`config.mk`:
```
export PLATFORM = ihp-sg13g2
export DESIGN_NAME = mmio_uart_responder
export DESIGN_NICKNAME = d
export VERILOG_FILES = /design/src/rtl/mmio_uart_responder.sv
export SDC_FILE = /design/constraint.sdc
export NUM_CORES = 1
export LEC_CHECK = 0
export BUFFER_PORTS_ARGS = -buffer_cell sg13g2_buf_2
export CORE_AREA = 18 18 258 261
export CTS_CLUSTER_DIAMETER = 40
export DETAILED_ROUTE_END_ITERATION = 12
export DIE_AREA = 0 0 276 279
export GPL_TIMING_DRIVEN = 0
export PLACE_DENSITY_LB_ADDON = 0.2
export SYNTH_ARGS = -nofsm -noshare
export SYNTH_HDL_FRONTEND = slang
export SYNTH_SLANG_ARGS = --single-unit
```
`constraint.sdc`:
```
create_clock -name clk -period 3.49 [get_ports clk]
set_input_delay 0.5235 -clock clk [delete_from_list [all_inputs] [get_ports clk]]
set_output_delay 0.5235 -clock clk [all_outputs]
set_load 0.01 [all_outputs]
```
`src/rtl/mmio_uart_responder.sv`:
```
// -----------------------------------------------------------------------------
// mmio_uart_responder
//
// Peripheral-side responder for the UART slice of the MMIO bus. The memory
// controller strobes tx_wen / rx_ren with a byte offset in uart_addr and
// samples uart_dout combinationally in the same cycle. Internally there is a
// TX FIFO feeding an 8N1 serializer and an RX FIFO filled from an external
// byte-level deserializer.
//
// Register map (decoded on uart_addr[2], uart_addr[1:0] ignored):
//   0 : DATA   write pushes TX FIFO, read pops RX FIFO (0x00 when empty)
//   1 : STATUS {4'b0, rx_overrun, tx_busy, tx_full, rx_data_present}
//               reading it clears rx_overrun; writes are ignored
//
// Ports:
//   clk             system clock
//   rst             synchronous reset, active-low
//   tx_wen          bus write strobe, one access per asserted cycle
//   rx_ren          bus read strobe, one access per asserted cycle
//   uart_addr[2:0]  byte offset within the UART window
//   uart_din[7:0]   write data
//   uart_dout[7:0]  read data, combinational
//   tx              serial output (registered, idles high)
//   rx_byte[7:0]    received byte from the deserializer
//   rx_valid        one-cycle pulse qualifying rx_byte
//   tx_full         TX FIFO full
//   rx_data_present RX FIFO non-empty
//   rx_overrun      sticky, a received byte was dropped on a full RX FIFO
//
// FIFO_DEPTH must be a power of two (pointers wrap naturally), minimum 2.
// CLKS_PER_BIT must be at least 2.
// -----------------------------------------------------------------------------
module mmio_uart_responder #(
    parameter int CLKS_PER_BIT = 868,
    parameter int FIFO_DEPTH   = 16
) (
    input  logic       clk,
    input  logic       rst,
    input  logic       tx_wen,
    input  logic       rx_ren,
    input  logic [2:0] uart_addr,
    input  logic [7:0] uart_din,
    output logic [7:0] uart_dout,
    output logic       tx,
    input  logic [7:0] rx_byte,
    input  logic       rx_valid,
    output logic       tx_full,
    output logic       rx_data_present,
    output logic       rx_overrun
);

    localparam int AW  = $clog2(FIFO_DEPTH);
    localparam int CW  = AW + 1;
    localparam int BCW = $clog2(CLKS_PER_BIT);

    localparam logic [CW-1:0]  CNT_ZERO = '0;
    localparam logic [CW-1:0]  CNT_ONE  = CW'(1);
    localparam logic [CW-1:0]  CNT_FULL = CW'(FIFO_DEPTH);
    localparam logic [AW-1:0]  PTR_ONE  = AW'(1);
    localparam logic [BCW-1:0] BIT_LAST = BCW'(CLKS_PER_BIT - 1);
    localparam logic [BCW-1:0] BIT_ONE  = BCW'(1);

    typedef enum logic [1:0] {
        S_IDLE,
        S_START,
        S_DATA,
        S_STOP
    } txState_t;

    // TX FIFO storage and bookkeeping
    logic [7:0]    r_txMem [FIFO_DEPTH];
    logic [AW-1:0] r_txWrPtr;
    logic [AW-1:0] r_txRdPtr;
    logic [CW-1:0] r_txCount;

    // RX FIFO storage and bookkeeping
    logic [7:0]    r_rxMem [FIFO_DEPTH];
    logic [AW-1:0] r_rxWrPtr;
    logic [AW-1:0] r_rxRdPtr;
    logic [CW-1:0] r_rxCount;

    // Serializer state
    txState_t      r_state;
    logic [BCW-1:0] r_bitCnt;
    logic [2:0]    r_bitIdx;
    logic [7:0]    r_shift;
    logic          r_tx;
    logic          r_rxOverrun;

    // Decoded strobes and derived flags
    logic       w_isData;
    logic       w_readAccess;
    logic       w_txFull;
    logic       w_txEmpty;
    logic       w_rxFull;
    logic       w_rxEmpty;
    logic       w_txPush;
    logic       w_txPop;
    logic       w_rxPush;
    logic       w_rxPop;
    logic       w_overrunEvent;
    logic       w_statusRead;
    logic       w_txBusy;
    logic [7:0] w_status;
    logic       w_unusedAddrBits;

    // Only uart_addr[2] selects a register; the low offset bits alias.
    assign w_unusedAddrBits = ^uart_addr[1:0];

    assign w_isData  = ~uart_addr[2];
    assign w_txFull  = (r_txCount == CNT_FULL);
    assign w_txEmpty = (r_txCount == CNT_ZERO);
    assign w_rxFull  = (r_rxCount == CNT_FULL);
    assign w_rxEmpty = (r_rxCount == CNT_ZERO);
    assign w_txBusy  = (r_state != S_IDLE);

    // A simultaneous write wins the bus cycle, so the read side effects
    // (RX pop, overrun clear) are suppressed whenever tx_wen is high.
    assign w_readAccess = rx_ren & ~tx_wen;

    // A write to a full TX FIFO is dropped even if the serializer pops in
    // the same cycle; fullness is judged on the count before the edge.
    assign w_txPush = tx_wen & w_isData & ~w_txFull;

    // The serializer takes the next byte whenever it sits idle.
    assign w_txPop = (r_state == S_IDLE) & ~w_txEmpty;

    assign w_rxPop      = w_readAccess & w_isData & ~w_rxEmpty;
    assign w_statusRead = w_readAccess & uart_addr[2];

    // A pop in the same cycle frees a slot, so a full RX FIFO can still
    // accept the incoming byte; otherwise the byte is lost and flagged.
    assign w_rxPush       = rx_valid & (~w_rxFull | w_rxPop);
    assign w_overrunEvent = rx_valid & w_rxFull & ~w_rxPop;

    assign w_status = {4'b0000, r_rxOverrun, w_txBusy, w_txFull, ~w_rxEmpty};

    assign tx              = r_tx;
    assign tx_full         = w_txFull;
    assign rx_data_present = ~w_rxEmpty;
    assign rx_overrun      = r_rxOverrun;

    // Read data is combinational so the controller can register it at the
    // edge that ends the access. It is driven whether or not a strobe is up.
    always_comb begin
        uart_dout = 8'h00;
        if (uart_addr[2]) begin
            uart_dout = w_status;
        end else if (!w_rxEmpty) begin
            uart_dout = r_rxMem[r_rxRdPtr];
        end
    end

    // TX FIFO storage. Kept free of reset so it can map onto plain RAM;
    // stale contents are unreachable once the pointers and count are cleared.
    always_ff @(posedge clk) begin
        if (w_txPush) begin
            r_txMem[r_txWrPtr] <= uart_din;
        end
    end

    // TX FIFO pointers and occupancy. Push and pop in one cycle cancel out
    // in the count while both pointers advance.
    always_ff @(posedge clk) begin
        if (!rst) begin
            r_txWrPtr <= '0;
            r_txRdPtr <= '0;
            r_txCount <= '0;
        end else begin
            if (w_txPush) begin
                r_txWrPtr <= r_txWrPtr + PTR_ONE;
            end
            if (w_txPop) begin
                r_txRdPtr <= r_txRdPtr + PTR_ONE;
            end
            case ({w_txPush, w_txPop})
                2'b10:   r_txCount <= r_txCount + CNT_ONE;
                2'b01:   r_txCount <= r_txCount - CNT_ONE;
                default: r_txCount <= r_txCount;
            endcase
        end
    end

    // RX FIFO storage, written from the deserializer side.
    always_ff @(posedge clk) begin
        if (w_rxPush) begin
            r_rxMem[r_rxWrPtr] <= rx_byte;
        end
    end

    // RX FIFO pointers and occupancy, mirroring the TX side.
    always_ff @(posedge clk) begin
        if (!rst) begin
            r_rxWrPtr <= '0;
            r_rxRdPtr <= '0;
            r_rxCount <= '0;
        end else begin
            if (w_rxPush) begin
                r_rxWrPtr <= r_rxWrPtr + PTR_ONE;
            end
            if (w_rxPop) begin
                r_rxRdPtr <= r_rxRdPtr + PTR_ONE;
            end
            case ({w_rxPush, w_rxPop})
                2'b10:   r_rxCount <= r_rxCount + CNT_ONE;
                2'b01:   r_rxCount <= r_rxCount - CNT_ONE;
                default: r_rxCount <= r_rxCount;
            endcase
        end
    end

    // Sticky overrun flag. A new overrun in the same cycle as a STATUS read
    // takes priority so the event is never lost.
    always_ff @(posedge clk) begin
        if (!rst) begin
            r_rxOverrun <= 1'b0;
        end else if (w_overrunEvent) begin
            r_rxOverrun <= 1'b1;
        end else if (w_statusRead) begin
            r_rxOverrun <= 1'b0;
        end
    end

    // 8N1 serializer. tx is registered and always updated together with the
    // state so the line level for each phase appears right after the edge
    // that enters it. Popping in IDLE and going straight to START gives the
    // single idle-high cycle between back-to-back frames.
    always_ff @(posedge clk) begin
        if (!rst) begin
            r_state  <= S_IDLE;
            r_bitCnt <= '0;
            r_bitIdx <= '0;
            r_shift  <= '0;
            r_tx     <= 1'b1;
        end else begin
            case (r_state)
                S_IDLE: begin
                    r_tx     <= 1'b1;
                    r_bitCnt <= '0;
                    r_bitIdx <= '0;
                    if (!w_txEmpty) begin
                        r_shift <= r_txMem[r_txRdPtr];
                        r_state <= S_START;
                        r_tx    <= 1'b0;
                    end
                end
                S_START: begin
                    if (r_bitCnt == BIT_LAST) begin
                        r_bitCnt <= '0;
                        r_bitIdx <= '0;
                        r_state  <= S_DATA;
                        r_tx     <= r_shift[0];
                    end else begin
                        r_bitCnt <= r_bitCnt + BIT_ONE;
                    end
                end
                S_DATA: begin
                    if (r_bitCnt == BIT_LAST) begin
                        r_bitCnt <= '0;
                        if (r_bitIdx == 3'd7) begin
                            r_state <= S_STOP;
                            r_tx    <= 1'b1;
                        end else begin
                            r_bitIdx <= r_bitIdx + 3'd1;
                            r_shift  <= {1'b0, r_shift[7:1]};
                            r_tx     <= r_shift[1];
                        end
                    end else begin
                        r_bitCnt <= r_bitCnt + BIT_ONE;
                    end
                end
                S_STOP: begin
                    r_tx <= 1'b1;
                    if (r_bitCnt == BIT_LAST) begin
                        r_bitCnt <= '0;
                        r_state  <= S_IDLE;
                    end else begin
                        r_bitCnt <= r_bitCnt + BIT_ONE;
                    end
                end
                default: begin
                    r_state <= S_IDLE;
                    r_tx    <= 1'b1;
                end
            endcase
        end
    end

endmodule
```
=== Yosys cells after proc, flatten, opt, wreduce, memory -nomap -nowiden ===
Memories as Yosys holds them, arrays and structs flattened. A register that Yosys moved wholly into a read port is not among the register bits.
Cells that the tools add are included.

* Bits in registers: 51
* Bits in writable memories: 256
* Bits of input ports: 24
* Output and inout port bits: 12
* Logic and storage cells: 108
* Memories: 2

* Add/subtract/negate cells: 10
* Eq/ne operators: 17
* Multiplexer cells: 35
* Bitwise operators: 18
* Reduce and logical (&&, ||, !) cells: 14

{| class="wikitable"
|+ Memories
! name !! depth !! bits a word !! rd ports !! clocked after memory_dff !! write ports !! RTL line !! text
|-
| r_rxMem || 16 || 8 || 1 || 1 || 1 || 77 || <nowiki>logic [7:0] r_rxMem [FIFO_DEPTH];</nowiki>
|-
| r_txMem || 16 || 8 || 1 || 1 || 1 || 71 || <nowiki>logic [7:0] r_txMem [FIFO_DEPTH];</nowiki>
|}

{| class="wikitable"
|+ Operators by type and width
! operator !! number
|-
| 2-to-1 mux 8 bit || 5
|-
| case mux 10 bit (2 select lines) || 1
|-
| case mux 5 bit (2 select lines) || 2
|-
| adder 4 x 1 -> 4 bit, second input constant || 4
|-
| 2-to-1 mux 4 bit || 4
|-
| case mux 8 bit (2 select lines) || 1
|-
| != test 2 bit, second input constant || 6
|-
| adder 10 x 1 -> 10 bit, second input constant || 1
|-
| adder 5 x 1 -> 5 bit, second input constant || 2
|-
| bitwise AND 1 bit || 10
|-
| == test 10 bit, second input constant || 1
|-
| == test 5 bit, second input constant || 2
|-
| zero test 5 bit || 2
|-
| 2-to-1 mux 1 bit || 10
|-
| 2-to-1 mux 10 bit || 1
|-
| 2-to-1 mux 2 bit || 5
|-
| nonzero test 2 bit || 5
|-
| subtractor 5 x 1 -> 5 bit, second input constant || 2
|-
| 2-to-1 mux 3 bit || 3
|-
| case mux 3 bit (3 select lines) || 1
|-
| == test 2 bit, second input constant || 4
|-
| case mux 2 bit (4 select lines) || 1
|-
| AND reduction 4 bit || 2
|-
| NOT 1 bit || 7
|-
| other kinds (10) || 12
|}

=== Logic depth before layout (Yosys ltp) ===
Gate-level depths: netlist of run 1.

* Word-level depth: 8
* Gate-level depth with buffers: 9

=== Least setup slack after synthesis of run 1 ===
OpenSTA, ideal clock, no wires.

* Kind: flip-flop to output port
* Start point: reg with a tool-made name
* End point: out uart_dout[5]
* Data arrival time: 1.304 ns
* Path slack: 1.663 ns
* Stages on the path, launching flop included: 7
* Buffers on the path: 3
* Cells stage by stage: dfrbpq_1 -> buf_2 -> buf_2 -> buf_2 -> mux4_1 -> mux4_1 -> and2_1

{| class="wikitable"
|+ RTL lines
! what !! RTL line !! text
|-
| end, declared || 43 || <nowiki>output logic [7:0] uart_dout,</nowiki>
|}

==> impl_metrics.env, run 1 <==
export IMPL_status="finished with violations"
export IMPL_failed_checks="fanout limit"
export IMPL_nets=1602
export IMPL_yosysTopAreaCell="dfrbpq_1"
export IMPL_dpl_hpwl_um=33350
export IMPL_via_count=9422
export IMPL_cts_sinks=315
export IMPL_tns_ps=0
export IMPL_cts_resized=0
export IMPL_synth_common_cells="315 x dfrbpq_1, 265 x mux2_1, 79 x buf_1"
export IMPL_hold_path_depth=1
export IMPL_dieWidth_um=276
export IMPL_io_pin_count=36
export IMPL_yosys_area_share_simple_pct=6.700
export IMPL_finalHoldViolations=0
export IMPL_r2r_cells=9
export IMPL_grt_usage_pct=8.327
export IMPL_postSynthRegisterBits=315
export IMPL_wl_um=48210
export IMPL_layout_drive_gt1_share_pct=11.87
export IMPL_finalSetupViolCount=0
export IMPL_wl_per_cell_um=29.50
export IMPL_viasPerCell=5.766
export IMPL_ys_warn_count=1
export IMPL_fp_row_count=64
export IMPL_syn_area_mm2=0.02722
export IMPL_syn_avg_cell_area_um2=24.39
export IMPL_setup_slack_ps=400.3
export IMPL_dr_wl_metal4_um=674
export IMPL_initial_core_util_pct=46.97
export IMPL_synth_comb_area_leader="multiplexers"
export IMPL_die_area_mm2=0.07700
export IMPL_yosys_most_used_dff="dfrbpq_1"
export IMPL_synth_top_cell_area_share_pct=56.70
export IMPL_wl_metal2_um=24630
export IMPL_grt_pass1_vias=10160
export IMPL_place_congestion=0.4596
export IMPL_period_share_pct=88.53
export IMPL_leakagePower_nw=1720
export IMPL_critPathRequiredTime_ps=2970
export IMPL_drv_fanout=1
export IMPL_fmax_ghz=0.3237
export IMPL_worstPathArrival_ps=2570
export IMPL_h_tree_depth=4
export IMPL_metal3_length_um=22900
export IMPL_grt_pass1_wl_um=74090
export IMPL_crit_fanout=8
export IMPL_die_h_um=279
export IMPL_p_per_area_mw_per_mm2=352.6
export IMPL_first_pass_iters=5
export IMPL_diodes=0
export IMPL_grt_max_degree=17
export IMPL_drv_cap=0
export IMPL_grt_overflow=0
export IMPL_ys_types=35
export IMPL_cts_setup_buffers=0
export IMPL_p_total_w=0.01233
export IMPL_hold_buffers=0
export IMPL_critPathKind="reg2out"
export IMPL_r2r_end="r_shift[6]"
export IMPL_antenna_found_initial=0
export IMPL_tap_cells=0
export IMPL_numCtsBuffers=85
export IMPL_synth_xor_area_share_pct=1.280
export IMPL_cts_root_buf="buf_8"
export IMPL_nFillCells=2738
export IMPL_synth_compound_area_share_pct=3.491
export IMPL_rsz0062_at_grt="no"
export IMPL_cp_start_kind="flop"
export IMPL_tritoncts="done"
export IMPL_postRouteAntennaNets=0
export IMPL_clock_skew_ps=10.23
export IMPL_ys_seq_area_share_pct=56.70
export IMPL_cts_buffer_depth=3
export IMPL_ir_drop_mv=4.653
export IMPL_min_period_ps=3090
export IMPL_place_area_mm2=0.02996
export IMPL_clk_pin_slew_ps=20
export IMPL_clock_latency_ps=400
export IMPL_syn_to_final_growth_pct=28.47
export IMPL_synth_cells=1116
export IMPL_top_layer="Metal4"
export IMPL_tightest_slew_ps=493.7
export IMPL_muxShareOfSynthArea_pct=27.61
export IMPL_port_buffers=14
export IMPL_drv_slew=0
export IMPL_worst_r2r_setup_slack_ps=1450
export IMPL_end_kind="output pin"
export IMPL_core_mm2=0.05794
export IMPL_regArea_mm2=0.01543
export IMPL_min_path_type="reg2reg"
export IMPL_dp_slack_ps=789.2
export IMPL_stdcell_area_mm2=0.03496
export IMPL_slew_headroom_pct=80.31
export IMPL_multi_input_area_mm2=0.01064
export IMPL_synth_most_common_cell="dfrbpq_1"
export IMPL_crit_path_end="uart_dout[4]"
export IMPL_drtIter0Drc=384
export IMPL_drc_errors=0
export IMPL_yosys_top_cells_area="dfrbpq_1 57%, mux2_1 18%, mux4_1 9.9%"
worst min path at each step:
stage | from | endpoint | slack (ps)
after floorplan | r_bitCnt[0] | r_bitCnt[0] | 270
final | r_bitCnt[0] | r_bitCnt[0] | 300
after global routing | r_rxMem[0][1] | r_rxMem[0][1] | 320
after global placement | r_bitCnt[0] | r_bitCnt[0] | 290
after detailed placement | r_bitCnt[0] | r_bitCnt[0] | 300
after CTS | r_bitCnt[0] | r_bitCnt[0] | 300
per-layer routing:
layer | GRT usage [%] | up-vias
Metal1 | - | 5007
Metal3 | 14.07 | 112
Metal5 | 0 | -
Metal4 | 0.03951 | 0
Metal2 | 19.81 | 4303
worst max-delay path, cell delays in order (launching register included):
cell	delay [ps]
dfrbpq_1	170
buf_2	140
buf_2	160
buf_1	370
buf_2	230
buf_1	370
mux4_1	350
mux4_1	190
and2_1	100
buf_2	90
layout by cell type, fill, tap and decap left out, drive strengths merged:
cell type and n:
mux4 71, xor2 15, or4 1, buf 293
mux2 265, and4 2, or2 9, inv 44
and3 5, dfrbpq 315, nor2b 18, nand2b 6
nand3 18, nor3 11, a21oi 48, a21o 4
a22oi 17, o21ai 28, nor2 64, nand4 9
nand3b 2, a221oi 1, nand2 35, tiehi 315
or3 3, xnor2 9, nor4 9, and2 17
through the flow:
step                hold WS, ps  cells  util (%)
finish                    299.3   1634     60.34
global route              323.1   1634     60.34
CTS                       303.3   1634     60.34
detailed placement        295.4   1491     51.71
global placement          289.9   1444     51.12
floorplan                 268.6   1430         -
report_power, final:
group | switching, W | total, W | internal, W
logic | 0.000451 | 0.000925 | 0.000474
registers | 0.000111 | 0.00543 | 0.00532
clock network | 0.00159 | 0.00598 | 0.00438
total | 0.00215 | 0.0123 | 0.0102
state kept, by name, indices dropped and copies added (netlist names), named ones only:
name	count
r_rxCount	5
tx	1
r_shift	8
r_state	2
r_bitCnt	10
r_txMem	128
r_rxRdPtr	4
r_rxMem	128
rx_overrun	1
r_rxWrPtr	4
r_bitIdx	3
r_txRdPtr	4
r_txCount	5
r_txWrPtr	4
cells by family after synthesis:
logic type / after synthesis
other: 1
AOI/OAI and AO/OA: 98
muxes: 336
and+or+nand+nor: 209
DFF: 315
xor gates and xnor gates: 24
buffers and inverters: 133
final cells by class:
cell class	count	area share, %
clock buffers	111	13.59
clock inverters	32	0.7109
flip-flops and latches	315	44.14
inverters	12	0.1868
plain buffers	121	3.077
tie cells	315	6.539
repair buffers	61	1.339
multi-input cells	667	30.42
(Power assumes the default switching activity.)
==> run 2, diff against run 1 <==
CAP_MARGIN = 20   (was not set)
CELL_PAD_IN_SITES_DETAIL_PLACEMENT = 1   (was not set)
CELL_PAD_IN_SITES_GLOBAL_PLACEMENT = 1   (was not set)
clock period = 3.8 ns   (was 3.49 ns; I/O delays follow)
==> impl_metrics.env, run 2 (same netlist as run 1, synthesis figures left out) <==
export IMPL_tightest_slew_ps=522.2
export IMPL_layout_drive_gt1_share_pct=12.29
export IMPL_rsz0062_at_grt="no"
export IMPL_drc_errors=0
export IMPL_diodes=0
export IMPL_fp_row_count=64
export IMPL_final_cell_mix="315 x dfrbpq_1, 315 x tiehi, 265 x mux2_1"
export IMPL_nets=1599
export IMPL_h_tree_depth=4
export IMPL_drv_fanout=1
export IMPL_tap_cells=0
export IMPL_tritoncts="done"
export IMPL_grt_pass1_wl_um=80810
export IMPL_grt_pass1_vias=10750
export IMPL_clock_latency_ps=400
export IMPL_first_pass_iters=4
export IMPL_wl_per_cell_um=32.14
export IMPL_cts_root_buf="buf_8"
export IMPL_worstPathArrival_ps=2590
export IMPL_clk_pin_slew_ps=20
export IMPL_slew_headroom_pct=79.17
export IMPL_wl_um=52590
export IMPL_final_util_pct=60.56
export IMPL_viasPerCell=5.826
export IMPL_leakagePower_nw=1565
export IMPL_swShare_pct=17.67
export IMPL_grt_usage_pct=9.167
export IMPL_drtIter0Drc=416
export IMPL_min_period_ps=3163
export IMPL_grt_max_degree=17
export IMPL_finalSetupViolCount=0
export IMPL_hold_ws_ps=310.2
export IMPL_grt_use_metal3_pct=14.68
export IMPL_p_seq_share_pct=43.4
export IMPL_grt_busiest_layer="Metal2"
export IMPL_ir_drop_mv=3.848
export IMPL_end_kind="output pin"
export IMPL_io_pin_count=36
export IMPL_period_share_pct=83.24
export IMPL_cp_start_kind="flop"
export IMPL_cts_resized=0
export IMPL_combPwrFrac_pct=7.6
export IMPL_status="finished with violations"
export IMPL_fmax_ghz=0.3161
export IMPL_hold_buffers=0
export IMPL_place_congestion=0.4587
export IMPL_initial_core_util_pct=46.97
export IMPL_die_h_um=279
export IMPL_tns_ps=0
export IMPL_numCtsBuffers=82
export IMPL_die_area_mm2=0.07700
export IMPL_min_path_type="reg2reg"
export IMPL_cts_setup_buffers=0
export IMPL_drv_slew=0
export IMPL_p_clk_share_pct=49.0
export IMPL_core_mm2=0.05794
export IMPL_drv_cap=0
export IMPL_cts_sinks=315
export IMPL_postRouteAntennaNets=0
export IMPL_failed_checks="fanout limit"
export IMPL_antenna_found_initial=0
export IMPL_clock_skew_ps=5.710
export IMPL_p_sw_w=0.002030
export IMPL_dpl_hpwl_um=36460
export IMPL_p_int_w=0.009457
export IMPL_top_regs="r_rxMem x128, r_txMem x128, r_bitCnt x10"
export IMPL_critPathKind="reg2out"
export IMPL_dieWidth_um=276
export IMPL_critPathRequiredTime_ps=3230
export IMPL_grt_overflow=0
export IMPL_via_count=9532
export IMPL_crit_fanout=8
export IMPL_port_buffers=14
export IMPL_p_per_area_mw_per_mm2=327.4
export IMPL_finalHoldViolations=0
export IMPL_cts_buffer_depth=3
export IMPL_grtUsagemetal4_pct=0.02822
export IMPL_metal2_usage_pct=22.85
export IMPL_syn_to_final_growth_pct=28.94
-- run 2: cell types whose count changed in the layout (fill, tap and decap cells not counted), sizes merged --
cell	before	now
inv	44	42
buf	293	297
-- run 2: layer usage --
layer | routed length (um) | up-vias
Metal4 | 660 | 0
Metal5 | 0 | -
Metal2 | 28510 | 4460
Metal1 | - | 5007
Metal3 | 23420 | 65
-- run 2: path summary, 6_finish.rpt --
| kind | from | end | slack, ps | depth (start not counted) |
|---|---|---|---|---|
| worst min register to register | r_bitIdx[0] | r_bitIdx[0] | 310 | 2 |
| worst max register to register | flop | r_shift[6] | 1810 | 9 |
| worst min-delay path | r_bitIdx[0] | r_bitIdx[0] | 310 | 2 |
| worst max-delay path | flop | uart_dout[6] | 640 | 9 |
-- run 2: cell type report --
class | instances | area (um^2)
fill | 3226 | 22850
sequential | 315 | 15430
multi-input combinational | 667 | 10640
clock buffer | 115 | 4890
tie | 315 | 2286
buffer | 121 | 1076
timing repair buffer | 61 | 468.1
clock inverter | 30 | 239.5
inverter | 12 | 65.32
-- run 2: critical path, cell delays in order (launching register included) --
cell and delay [ps]:
dfrbpq_1 170, buf_2 140, buf_2 160, buf_1 360, buf_2 230, buf_1 360
mux4_1 350, mux4_1 210, and2_1 120, buf_2 100
-- run 2: power groups by stage --
stage	clock network (W)	registers [W]	logic (W)
detailed placement	0	0.00502	0.000861
floorplan	0	0.00498	0.000644
global placement	0	0.00501	0.000828
global route	0.00581	0.00501	0.000960
finish	0.00563	0.00499	0.000874
CTS	0.00565	0.00499	0.000874
-- run 2: per-stage QoR --
stage	worst slack (ps)	std cells	area (um^2)	power, W
floorplan	1926	1430	29490	0.005623
global placement	1478	1444	29620	0.005839
detailed placement	1048	1491	29960	0.005880
CTS	564.3	1636	35090	0.01152
global route	443.3	1636	35090	0.01178
finish	636.7	1636	35090	0.01149
==> run 3, diff against run 2 <==
clock period = 2.95 ns   (was 3.8 ns; I/O delays follow)
==> impl_metrics.env, run 3 (same netlist as run 1, synthesis figures left out) <==
export IMPL_status="finished with violations"
export IMPL_failed_checks="fanout limit"
export IMPL_period_share_pct=91.82
export IMPL_worstPathArrival_ps=2270
export IMPL_r2r_end="r_shift[6]"
export IMPL_drv_slew=0
export IMPL_dpl_hpwl_um=36460
export IMPL_crit_path_end="uart_dout[6]"
export IMPL_top_regs="r_rxMem x128, r_txMem x128, r_bitCnt x10"
export IMPL_drtIter0Drc=454
export IMPL_place_congestion=0.4587
export IMPL_setup_slack_ps=241.3
export IMPL_p_per_area_mw_per_mm2=421.5
export IMPL_syn_to_final_growth_pct=28.96
export IMPL_cp_start_kind="flop"
export IMPL_grt_max_degree=17
export IMPL_end_kind="output pin"
export IMPL_drv_fanout=1
export IMPL_slew_headroom_pct=79.30
export IMPL_initial_core_util_pct=46.97
export IMPL_r2r_cells=9
export IMPL_dieWidth_um=276
export IMPL_viasPerCell=5.831
export IMPL_finalHoldViolations=0
export IMPL_rsz0062_at_grt="no"
export IMPL_clock_skew_ps=5.571
export IMPL_cts_buffer_depth=3
export IMPL_critPathRequiredTime_ps=2510
export IMPL_final_cells=1636
export IMPL_leakagePower_nw=1565
export IMPL_clock_latency_ps=400
export IMPL_cts_sinks=315
export IMPL_min_path_type="reg2reg"
export IMPL_h_tree_depth=4
export IMPL_die_h_um=279
export IMPL_antenna_found_initial=0
export IMPL_grt_usage_pct=9.170
export IMPL_io_pin_count=36
export IMPL_port_buffers=14
export IMPL_ir_drop_mv=4.957
export IMPL_tightest_slew_ps=519.0
export IMPL_drc_errors=0
export IMPL_postRouteAntennaNets=0
export IMPL_cts_root_buf="buf_8"
export IMPL_dp_slack_ps=325.5
export IMPL_nets=1599
export IMPL_worst_r2r_setup_slack_ps=960
export IMPL_first_pass_iters=4
export IMPL_tns_ps=0
export IMPL_fp_row_count=64
export IMPL_crit_fanout=8
export IMPL_finalSetupViolCount=0
export IMPL_tap_cells=0
export IMPL_grt_overflow=0
export IMPL_min_period_ps=2709
export IMPL_final_cell_mix="315 x dfrbpq_1, 315 x tiehi, 265 x mux2_1"
export IMPL_dpl_cell_count=1491
export IMPL_core_mm2=0.05794
export IMPL_via_count=9539
export IMPL_fmax_ghz=0.3692
export IMPL_critPathKind="reg2out"
export IMPL_wl_per_cell_um=32.17
export IMPL_die_area_mm2=0.07700
export IMPL_numCtsBuffers=82
export IMPL_clk_pin_slew_ps=20
export IMPL_drv_cap=0
export IMPL_tritoncts="done"
export IMPL_grt_pass1_vias=10760
export IMPL_layout_drive_gt1_share_pct=12.47
export IMPL_grt_pass1_wl_um=80840
export IMPL_wl_um=52640
export IMPL_diodes=0
==> run 3: area by class of cell <==
| cell class | count | area [um^2] |
|---|---|---|
| fillers | 3228 | 22850 |
| flip-flops and latches | 315 | 15430 |
| multi-input cells | 667 | 10640 |
| clock buffers | 115 | 4890 |
| tie cells | 315 | 2286 |
| plain buffers | 121 | 1076 |
| repair buffers | 61 | 473.6 |
| clock inverters | 30 | 239.5 |
| inverters | 12 | 65.32 |
==> run 3: stage by stage <==
stage	total power, W	utilization (%)	instance area, um^2	hold WS, ps
6_report	0.01480	60.57	35100	310.2
5_1_grt	0.01517	60.57	35100	285.4
4_1_cts	0.01484	60.56	35090	282.5
3_5_place_dp	0.007574	51.71	29960	298.7
3_3_place_gp	0.007521	51.12	29620	290.9
2_1_floorplan	0.007243	-	29490	268.6
==> run 3: power breakdown <==
group          internal (W)  switching, W
registers           0.00629      0.000138
clock network       0.00533       0.00191
logic              0.000561      0.000564
total                0.0122       0.00261
==> run 3: worst max-delay path: stages, from the launching register on <==
cell	delay [ps]
dfrbpq_1	170
buf_2	140
buf_2	160
buf_2	230
buf_2	180
buf_2	230
mux4_1	310
mux4_1	210
and2_1	120
buf_2	100
==> run 3: per-layer routing <==
layer	global-route usage, %	vias to the layer above	wire length, um
Metal5	0	-	0
Metal4	0.02822	0	781
Metal3	14.68	82	23420
Metal2	22.87	4453	28440
Metal1	-	5004	-
==> run 3: timing repair <==
item,CTS,global route
setup buffers,0,0
endpoints found under the setup margin,4,4
gates resized for setup,1,2
hold buffers,0,0
==> run 3: worst min path at each step <==
stage	startpoint	depth (start not counted)	endpoint
3_3_place_gp	r_bitCnt[0]	1	r_bitCnt[0]
6_report	r_bitIdx[0]	2	r_bitIdx[0]
4_1_cts	rx_byte[7]	2	r_rxMem[1][7]
3_5_place_dp	r_bitIdx[0]	2	r_bitIdx[0]
2_1_floorplan	r_bitCnt[0]	1	r_bitCnt[0]
5_1_grt	uart_din[2]	2	r_txMem[12][2]
